==> src/rtl/tmr_pkg.sv <==
// -----------------------------------------------------------------------------
// tmr_pkg
// Shared definitions for the triple-redundant input filter:
//   - default filter length and mismatch persistence limit
//   - channel index constants (CH_A / CH_B / CH_C)
//   - clog2 counter-width helper and a 2-of-3 flag helper
// No ports (package).
// -----------------------------------------------------------------------------
package tmr_pkg;

  localparam int FILT_CYCLES_DEF    = 16;
  localparam int MISMATCH_LIMIT_DEF = 64;

  localparam int NUM_CH = 3;
  localparam int CH_A   = 0;
  localparam int CH_B   = 1;
  localparam int CH_C   = 2;

  // Number of bits needed to hold values 0..value-1, never less than 1.
  function automatic int clog2(input int value);
    int result;
    result = 0;
    for (int i = 0; i < 31; i++) begin
      if ((32'sd1 <<< i) < value) begin
        result = i + 1;
      end else begin
        result = result;
      end
    end
    if (result < 1) begin
      result = 1;
    end else begin
      result = result;
    end
    return result;
  endfunction

  // True when at least two of the three flags are set.
  function automatic logic at_least_two(input logic [2:0] flags);
    return (flags[0] & flags[1]) | (flags[0] & flags[2]) | (flags[1] & flags[2]);
  endfunction

endpackage : tmr_pkg

==> src/rtl/tmr_chan_filter.sv <==
// -----------------------------------------------------------------------------
// tmr_chan_filter
// One redundant channel: 2-flop synchronizer followed by a stability filter.
// The output only changes after FILT_CYCLES consecutive synchronized samples
// that all differ from the current output.
// Ports:
//   sys_clk  in  1  clock, rising edge
//   sys_rst  in  1  synchronous active-high reset
//   in_raw   in  1  raw channel input, asynchronous to sys_clk
//   ch_out   out 1  filtered, registered channel level
// -----------------------------------------------------------------------------
module tmr_chan_filter
  import tmr_pkg::*;
#(
  parameter int FILT_CYCLES = FILT_CYCLES_DEF
) (
  input  logic sys_clk,
  input  logic sys_rst,
  input  logic in_raw,
  output logic ch_out
);

  localparam int                CNT_W    = clog2(FILT_CYCLES);
  localparam logic [CNT_W-1:0]  CNT_LAST = CNT_W'(FILT_CYCLES - 1);

  logic             r_sync1;
  logic             r_sync2;
  logic             r_out;
  logic [CNT_W-1:0] r_cnt;

  logic             w_differs;
  logic             w_expire;
  logic [CNT_W-1:0] w_cnt_next;
  logic             w_out_next;

  // Two-flop synchronizer for the asynchronous raw input.
  always_ff @(posedge sys_clk) begin
    if (sys_rst) begin
      r_sync1 <= 1'b0;
      r_sync2 <= 1'b0;
    end else begin
      r_sync1 <= in_raw;
      r_sync2 <= r_sync1;
    end
  end

  // Stability counter: counts consecutive differing samples; the sample that
  // completes the run is taken directly, so FILT_CYCLES=1 gives one cycle delay.
  always_comb begin
    w_differs  = (r_sync2 != r_out);
    w_expire   = w_differs && (r_cnt == CNT_LAST);
    w_cnt_next = r_cnt;
    w_out_next = r_out;
    if (!w_differs) begin
      w_cnt_next = {CNT_W{1'b0}};
    end else if (w_expire) begin
      w_cnt_next = {CNT_W{1'b0}};
      w_out_next = r_sync2;
    end else begin
      w_cnt_next = r_cnt + CNT_W'(1);
    end
  end

  // Filter state registers.
  always_ff @(posedge sys_clk) begin
    if (sys_rst) begin
      r_cnt <= {CNT_W{1'b0}};
      r_out <= 1'b0;
    end else begin
      r_cnt <= w_cnt_next;
      r_out <= w_out_next;
    end
  end

  assign ch_out = r_out;

endmodule : tmr_chan_filter

==> src/rtl/tmr_input_filter.sv <==
// -----------------------------------------------------------------------------
// tmr_input_filter
// Three redundant inputs are synchronized and debounced, then compared.
// A persistent disagreement attributed to the same minority channel for
// MISMATCH_LIMIT cycles latches a sticky fault bit for that channel.
// Ports:
//   sys_clk      in  1  clock, rising edge
//   sys_rst      in  1  synchronous active-high reset
//   in_a/b/c     in  1  raw redundant inputs (asynchronous)
//   clear_fault  in  1  one-cycle request to clear the sticky fault flags
//   ch_a/b/c     out 1  filtered channel levels for the downstream voter
//   mismatch     out 1  registered: filtered channels not all equal
//   fault        out 3  sticky fault flags, bit0=a bit1=b bit2=c
//   degraded     out 1  registered: two or more fault flags set
// -----------------------------------------------------------------------------
module tmr_input_filter
  import tmr_pkg::*;
#(
  parameter int FILT_CYCLES    = FILT_CYCLES_DEF,
  parameter int MISMATCH_LIMIT = MISMATCH_LIMIT_DEF
) (
  input  logic       sys_clk,
  input  logic       sys_rst,
  input  logic       in_a,
  input  logic       in_b,
  input  logic       in_c,
  input  logic       clear_fault,
  output logic       ch_a,
  output logic       ch_b,
  output logic       ch_c,
  output logic       mismatch,
  output logic [2:0] fault,
  output logic       degraded
);

  localparam int               MM_W     = clog2(MISMATCH_LIMIT + 1);
  localparam logic [MM_W-1:0]  MM_LIMIT = MM_W'(MISMATCH_LIMIT);

  logic [2:0]      w_ch;
  logic            w_disagree;
  logic [1:0]      w_minority;
  logic            w_min_changed;
  logic [1:0]      w_minority_next;
  logic [MM_W-1:0] w_mm_cnt_next;
  logic [2:0]      w_fault_set;
  logic [2:0]      w_fault_next;

  logic [1:0]      r_minority;
  logic [MM_W-1:0] r_mm_cnt;
  logic            r_mismatch;
  logic [2:0]      r_fault;
  logic            r_degraded;

  tmr_chan_filter #(.FILT_CYCLES(FILT_CYCLES)) u_filt_a (
    .sys_clk (sys_clk),
    .sys_rst (sys_rst),
    .in_raw  (in_a),
    .ch_out  (w_ch[CH_A])
  );

  tmr_chan_filter #(.FILT_CYCLES(FILT_CYCLES)) u_filt_b (
    .sys_clk (sys_clk),
    .sys_rst (sys_rst),
    .in_raw  (in_b),
    .ch_out  (w_ch[CH_B])
  );

  tmr_chan_filter #(.FILT_CYCLES(FILT_CYCLES)) u_filt_c (
    .sys_clk (sys_clk),
    .sys_rst (sys_rst),
    .in_raw  (in_c),
    .ch_out  (w_ch[CH_C])
  );

  // Disagreement detect and odd-one-out decode (only meaningful on disagreement).
  always_comb begin
    w_disagree = !((w_ch[CH_A] == w_ch[CH_B]) && (w_ch[CH_B] == w_ch[CH_C]));
    if (w_ch[CH_A] == w_ch[CH_B]) begin
      w_minority = 2'(CH_C);
    end else if (w_ch[CH_A] == w_ch[CH_C]) begin
      w_minority = 2'(CH_B);
    end else begin
      w_minority = 2'(CH_A);
    end
  end

  // Mismatch persistence counter and fault set/clear. A fault is raised only on
  // the edge the count first arrives at the limit (or re-arrives after a
  // minority change), so a saturated count cannot re-set a just-cleared flag.
  always_comb begin
    w_min_changed   = (w_minority != r_minority);
    w_minority_next = r_minority;
    w_mm_cnt_next   = r_mm_cnt;
    w_fault_set     = 3'b000;
    if (!w_disagree) begin
      w_mm_cnt_next = {MM_W{1'b0}};
    end else begin
      w_minority_next = w_minority;
      if (w_min_changed) begin
        w_mm_cnt_next = MM_W'(1);
      end else if (r_mm_cnt == MM_LIMIT) begin
        w_mm_cnt_next = r_mm_cnt;
      end else begin
        w_mm_cnt_next = r_mm_cnt + MM_W'(1);
      end
      if ((w_mm_cnt_next == MM_LIMIT) && (w_min_changed || (r_mm_cnt != MM_LIMIT))) begin
        w_fault_set = 3'b001 << w_minority;
      end else begin
        w_fault_set = 3'b000;
      end
    end
    // A coincident set wins over the clear for its own bit.
    w_fault_next = (clear_fault ? 3'b000 : r_fault) | w_fault_set;
  end

  // Comparison, fault and status registers.
  always_ff @(posedge sys_clk) begin
    if (sys_rst) begin
      r_minority <= 2'b00;
      r_mm_cnt   <= {MM_W{1'b0}};
      r_mismatch <= 1'b0;
      r_fault    <= 3'b000;
      r_degraded <= 1'b0;
    end else begin
      r_minority <= w_minority_next;
      r_mm_cnt   <= w_mm_cnt_next;
      r_mismatch <= w_disagree;
      r_fault    <= w_fault_next;
      r_degraded <= at_least_two(r_fault);
    end
  end

  assign ch_a     = w_ch[CH_A];
  assign ch_b     = w_ch[CH_B];
  assign ch_c     = w_ch[CH_C];
  assign mismatch = r_mismatch;
  assign fault    = r_fault;
  assign degraded = r_degraded;

endmodule : tmr_input_filter
==> config.mk <==
export PLATFORM = asap7
export DESIGN_NAME = tmr_input_filter
export DESIGN_NICKNAME = d
export VERILOG_FILES = /design/src/rtl/tmr_pkg.sv /design/src/rtl/tmr_chan_filter.sv /design/src/rtl/tmr_input_filter.sv
export SDC_FILE = /design/constraint.sdc
export NUM_CORES = 1
export LEC_CHECK = 0
export BUFFER_PORTS_ARGS = -buffer_cell BUFx2_ASAP7_75t_R
export CORE_MARGIN = 1
export CORE_UTILIZATION = 25
export CORNER = WC
export DETAILED_ROUTE_END_ITERATION = 7
export SLEW_MARGIN = 20
export SYNTH_ARGS = -nofsm -noshare
export SYNTH_HDL_FRONTEND = slang
export SYNTH_SLANG_ARGS = --single-unit
==> constraint.sdc <==
# times in ps, capacitances in fF
create_clock -name sys_clk -period 345 [get_ports sys_clk]
set_input_delay 34.5 -clock sys_clk [delete_from_list [all_inputs] [get_ports sys_clk]]
set_output_delay 34.5 -clock sys_clk [all_outputs]
set_load 1 [all_outputs]
==> results.json, run 1 <==
{
  "fin_crit_ps": 389.6,
  "die_w_um": 11.59,
  "vias": 1416,
  "diodes": 0,
  "synth_seq_cells": 35,
  "rows": 35,
  "clk_pin_slew_ps": 57,
  "place_congestion": 0.5141,
  "holdPathStages": 4,
  "final_max_slew_viol_count": 0,
  "rr_endpoint": "fault[0]$_SDFF_PP0_",
  "dp_hpwl_um": 252.9,
  "final-instance-count-excl-fill": 284,
  "synthCells": 165,
  "rsz0062_at_grt": "true",
  "synth_warnings": 1,
  "ys_seq_area_frac": 0.4442,
  "setup_viol": 11,
  "grt_pass1_vias": 1360,
  "grtUsagem3": 0.06108,
  "initial_core_util": 0.2544,
  "nFillCells": 426,
  "leakage_nw": 438.8,
  "tightestPinTransition_ps": 91.11,
  "status": "finished with violations",
  "root_buffer": "BUFx2",
  "synth.cell_area_um2": 22.98,
  "final_cell_mix": "BUFx2 (50), DFFHQNx1 (35), AND3x1 (22), INVx1 (15), XOR2x2 (9)",
  "final.setup.worst_slack_ps": -44.63,
  "max_freq_mhz": 2567,
  "io_pins": 14,
  "grt_overflow": 0,
  "syn-num-nets": 171,
  "grt_busiest_layer": "M2",
  "yosysUniqueCellTypes": 30,
  "drtIter0Drc": 25,
  "clk_latency_ps": 80,
  "grtUsagem4": 0.01486,
  "wl_m4_um": 14,
  "cts.sinks": 35,
  "h-tree-depth": 2,
  "max_cap_viol_count": 0,
  "fin_util": 0.3287,
  "die_height_um": 11.59,
  "cts_made_buffers": 5,
  "grt_max_degree": 17,
  "grt_pass1_wl_um": 552,
  "timing_worst_setup_path_type": "reg -> reg",
  "use_m2": 0.06771,
  "skew_ps": 7.937,
  "grt_usage": 0.03155,
  "violations": "negative setup slack",
  "dieArea_um2": 134.3,
  "relSlewSlack": 0.7153,
  "peakVddDrop_mv": 3.505,
  "critical_path.startpoint_type": "flop",
  "placedCellCount": 265,
  "final_nets": 219,
  "p_per_area_nw_per_um2": 6808,
  "hp-class": "in -> reg",
  "vias_per_cell": 4.986,
  "reg2reg_setup_slack_ps": -45,
  "drive_gt1_frac": 0.5187,
  "avgRoutedWirePerCell_um": 1.158,
  "routed_wirelength_um": 329,
  "min_from": "clear_fault",
  "holdPathEnd": "fault[2]$_SDFF_PP0_",
  "avgSynthCellArea_um2": 0.1393,
  "syn2layout_area_growth_pct": 29.19,
  "worstPathArrival_ps": 449,
  "wl_m2_um": 145,
  "path_max_fanout": 4,
  "wl_m3_um": 160,
  "rr_startpoint": "u_filt_c.ch_out$_SDFFE_PP0P_",
  "required_ps": 404,
  "portBuffers": 13,
  "cts_buffer_depth": 2,
  "hold_viol_final": 0,
  "reg2reg_depth": 7,
  "fin_crit_sh": 1.129,
  "tritoncts": "built",
  "drt_first_pass_iters": 2,
  "cp-end-kind": "flop",
  "drtAntennaViolNets": 0,
  "core_um2": 90.32,
  "final_common_cell": "BUFx2",
  "route.detailed.drc": 0
}
==> Yosys cell counts <==
| library cell | instances | share of area |
|---|---|---|
| AO32x2 | 1 | 0.0057 |
| AND3x2 | 2 | 0.0089 |
| BUFx2 | 8 | 0.025 |
| OA21x2 | 5 | 0.022 |
| AOI21x1 | 1 | 0.0051 |
| AND5x1 | 1 | 0.0051 |
| AO22x1 | 1 | 0.0057 |
| MAJx2 | 1 | 0.0057 |
| XOR2x2 | 9 | 0.063 |
| OAI21x1 | 7 | 0.036 |
| INVx3 | 2 | 0.0063 |
| XNOR2x1 | 1 | 0.0076 |
| OR2x2 | 7 | 0.027 |
| INVx4 | 1 | 0.0038 |
| INVx1 | 15 | 0.029 |
| OA211x2 | 5 | 0.025 |
| DFFHQNx1 | 35 | 0.44 |
| AND4x2 | 1 | 0.0051 |
| XNOR2x2 | 1 | 0.0070 |
| OR3x2 | 1 | 0.0044 |
| AO221x1 | 1 | 0.0063 |
| OR3x1 | 6 | 0.023 |
| AND3x1 | 22 | 0.084 |
| NAND2x1 | 8 | 0.030 |
| OR2x6 | 1 | 0.0076 |
| AND2x2 | 9 | 0.034 |
| AO22x2 | 3 | 0.019 |
| NOR3x2 | 1 | 0.013 |
| NOR2x1 | 6 | 0.023 |
| BUFx6f | 3 | 0.019 |
==> state kept, by name, summed over array words and instances (netlist names) <==
register	cells
r_mm_cnt	7
u_filt_a.r_cnt	4
u_filt_b.r_cnt	4
u_filt_c.r_cnt	4
fault	3
r_minority	2
degraded	1
mismatch	1
u_filt_a.ch_out	1
u_filt_a.r_sync1	1
u_filt_a.r_sync2	1
u_filt_b.ch_out	1
u_filt_b.r_sync1	1
u_filt_b.r_sync2	1
u_filt_c.ch_out	1
u_filt_c.r_sync1	1
u_filt_c.r_sync2	1
==> repair_timing <==
action,CTS,global route
endpoints found under the setup margin,10,12
setup buffers,1,2
hold buffers,6,2
resized for setup,2,2
pin swaps,1,2
endpoints found under the hold margin,7,2
==> routing by layer <==
metal,up-vias,part of all wire
M4,13,0.043
M7,-,0
M2,738,0.44
M6,0,0
M5,0,0.024
M1,634,-
M3,31,0.49
==> worst max-delay path: stages, from the launching register on <==
cell      delay [ps]
DFFHQNx1         104
BUFx6f            39
INVx3             11
AND3x1            40
OR3x1             31
AO32x2            52
AND4x2            58
AO22x2            33
==> area by class of cell <==
type	count	area, µm²	share of cell area
sequential	35	10.21	0.3438
inverter	18	0.8894	0.02996
tap	70	2.041	0.06876
multi-input combinational	101	10.98	0.3698
timing repair buffer	52	4.126	0.1390
clock buffer	8	1.443	0.04862
==> how the worst max path moves through the flow <==
stage,startpoint,end,slack [ps],cells past startpoint
after global routing,u_filt_c.ch_out$_SDFFE_PP0P_,fault[2]$_SDFF_PP0_,-65,7
final,u_filt_c.ch_out$_SDFFE_PP0P_,fault[0]$_SDFF_PP0_,-45,7
after global placement,u_filt_c.ch_out$_SDFFE_PP0P_,fault[0]$_SDFF_PP0_,-32,7
after detailed placement,u_filt_c.ch_out$_SDFFE_PP0P_,fault[2]$_SDFF_PP0_,-34,7
after CTS,u_filt_c.ch_out$_SDFFE_PP0P_,fault[1]$_SDFF_PP0_,-45,7
after floorplan,r_mm_cnt[0]$_SDFF_PP0_,fault[0]$_SDFF_PP0_,-49,6
==> kinds of logic (layout without fill, tap and decap cells) <==
group           after synthesis  after routing  synth area share
buf+inv                      29             78           0.08312
simple gates                 65             65            0.2646
fa+ha+maj                     1              1          0.005711
compound gates               24             24            0.1250
flops                        35             35            0.4442
xor+xnor                     11             11           0.07741
==> report_power, final <==
group          switching, W   total [W]  internal [W]
logic            0.00000244  0.00000621    0.00000345
clock network     0.0000340    0.000101     0.0000665
registers       0.000000681   0.0000954     0.0000946
==> metrics by stage <==
step	total power [W]	setup WS, ps	hold slack [ps]	cell area, µm²	TNS (ps)
after floorplan	0.0001034	-49.39	44.13	23.04	-168.4
after global placement	0.0001046	-32.34	70.04	27.29	-166.6
after detailed placement	0.0001046	-33.95	69.86	27.29	-178.7
after CTS	0.0002028	-45.43	0.06077	29.32	-293.5
after global routing	0.0002067	-64.69	12.30	29.68	-466.9
final	0.0002021	-44.63	15.67	29.68	-281.2
No activity file was read; power rests on OpenSTA's default activity.
==> run 2: changes to the inputs <==
- BUFFER_PORTS_ARGS: -buffer_cell BUFx2_ASAP7_75t_R -> not set
- DONT_BUFFER_PORTS: not set -> 1
==> results.json, run 2 (synthesis results as in run 1) <==
{
  "status": "finished with violations",
  "violations": "negative setup slack",
  "rr_endpoint": "fault[1]$_SDFF_PP0_",
  "crit_family": "simple AND/OR/NAND/NOR gates",
  "clk_latency_ps": 80,
  "crit_slowest_cell": "DFFHQNx1",
  "diodes": 0,
  "clk_pin_slew_ps": 59,
  "path_max_fanout": 3,
  "top_register": "r_mm_cnt",
  "relSlewSlack": 0.7139,
  "final_nets": 215,
  "grt_pass1_vias": 1353,
  "critical_path_depth": 7,
  "rows": 35,
  "final.setup.worst_slack_ps": -38.12,
  "io_pins": 14,
  "skew_ps": 9.965,
  "cts_buffer_depth": 2,
  "avgRoutedWirePerCell_um": 1.161,
  "cp-end-kind": "flop",
  "required_ps": 402,
  "grt_max_degree": 16,
  "critPathMostFrequentCell": "OR2x2",
  "core_um2": 90.32,
  "slowest_delay_ps": 92,
  "timing_worst_setup_path_type": "reg -> reg",
  "vias_per_cell": 5.093,
  "drive_gt1_frac": 0.5095,
  "fin_crit_sh": 1.111,
  "hold_viol_final": 0,
  "grt_usage": 0.03223,
  "final-instance-count-excl-fill": 280,
  "h-tree-depth": 2,
  "hp-class": "in -> reg",
  "cts.sinks": 35,
  "tritoncts": "built",
  "grt_pass1_wl_um": 556,
  "final_common_cell": "BUFx2",
  "rr_startpoint": "u_filt_a.ch_out$_SDFFE_PP0P_",
  "root_buffer": "BUFx2",
  "dpl-instance-area_um2": 26.49,
  "portBuffers": 0,
  "fin_crit_ps": 383.1,
  "route.detailed.drc": 0,
  "largest_register_ffs": 7,
  "max_freq_mhz": 2610,
  "setup_viol": 10,
  "drtIter0Drc": 13,
  "final_cell_mix": "BUFx2 (45), DFFHQNx1 (35), AND3x1 (22), INVx1 (15), XOR2x2 (9)",
  "worstPathArrival_ps": 440,
  "cts_made_buffers": 5,
  "dieArea_um2": 134.3,
  "peakVddDrop_mv": 2.898,
  "place_congestion": 0.4972,
  "crit_chain": "BUFx3, OR2x2, OR2x2, OAI21x1, AO32x2, AND4x2, AO22x2",
  "cp-endpoint": "fault[1]$_SDFF_PP0_",
  "initial_core_util": 0.2544,
  "timing.critical_path.buf_inv": 1,
  "rsz0062_at_grt": "true",
  "p_per_area_nw_per_um2": 6065,
  "max_cap_viol_count": 0,
  "final_max_slew_viol_count": 0,
  "crit_start": "u_filt_a.ch_out$_SDFFE_PP0P_",
  "critical_path.startpoint_type": "flop",
  "reg2reg_depth": 7,
  "grt_overflow": 0,
  "placedCellCount": 255,
  "power_w": 0.0001754,
  "vias": 1426,
  "leakage_nw": 419.4,
  "syn2layout_area_growth_pct": 25.89,
  "die_w_um": 11.59,
  "fin_util": 0.3203,
  "drt_first_pass_iters": 2,
  "final_area_um2": 28.93,
  "dp_hpwl_um": 252.4,
  "drtAntennaViolNets": 0,
  "tightestPinTransition_ps": 91.54,
  "routed_wirelength_um": 325,
  "die_height_um": 11.59,
  "reg2reg_setup_slack_ps": -38
}
[run 2: cell types whose count changed in the layout (fill, tap and decap cells not counted), sizes merged]
cell and change:
BUF -5, INV +1
[run 2: worst min-delay path by stage]
stage / slack (ps) / start / to / depth (start not counted)
6_report: 2 / sys_rst / u_filt_a.r_sync2$_SDFF_PP0_ / 3
5_1_grt: 0.6 / sys_rst / u_filt_a.r_sync2$_SDFF_PP0_ / 3
4_1_cts: 1 / sys_rst / u_filt_a.r_sync2$_SDFF_PP0_ / 3
3_5_place_dp: 28 / sys_rst / u_filt_b.r_sync2$_SDFF_PP0_ / 1
3_3_place_gp: 28 / sys_rst / u_filt_b.r_sync2$_SDFF_PP0_ / 1
2_1_floorplan: 44 / in_a / u_filt_a.r_sync1$_SDFF_PP0_ / 1
[run 2: timing repair]
action	4_1_cts	5_1_grt
endpoints found under the setup margin	10	12
setup buffers	2	2
resized for setup	3	3
pin swaps	1	4
hold buffers	13	0
hold endpoints to repair	12	0
[run 2: where the power goes]
group          leakage, nW  internal, W  switching, W
registers             89.6    0.0000946   0.000000618
clock network         18.3    0.0000400     0.0000339
logic                  312   0.00000337    0.00000252
total                  419     0.000138     0.0000370
[run 2: area by class of cell]
class / count / area [µm²]
repair buffers: 48 / 3.791
clock inverters: 1 / 0.1021
clock buffers: 7 / 0.9185
fillers: 408 / 61.40
well taps: 70 / 2.041
multi-input cells: 101 / 10.98
inverters: 18 / 0.8894
flip-flops and latches: 35 / 10.21
[run 2: routing by layer]
metal / track usage / routed length (µm) / part of all wire / vias to the layer above
M1: - / - / - / 626
M2: 0.06911 / 137 / 0.42 / 751
M3: 0.06449 / 163 / 0.50 / 39
M4: 0.01486 / 17 / 0.052 / 10
M5: 0.008929 / 6 / 0.018 / 0
M6: 0 / 0 / 0 / 0
M7: 0 / 0 / 0 / -
[run 2: stage by stage]
step | hold WS (ps) | TNS (ps) | setup slack [ps]
finish | 2.351 | -243.5 | -38.12
global route | 0.6045 | -379.1 | -52.28
CTS | 0.9512 | -226.1 | -36.07
detailed placement | 28.39 | -113.4 | -24.10
global placement | 28.26 | -96.12 | -22.12
floorplan | 44.13 | -168.4 | -49.39
[run 2: worst register-to-register path: cells and delay by family, from the launching register on]
kind | cells | stage delay (ps)
DFF | 1 | 92
buffers and inverters | 1 | 38
AOI/OAI and AO/OA | 3 | 97
and+or+nand+nor | 3 | 133
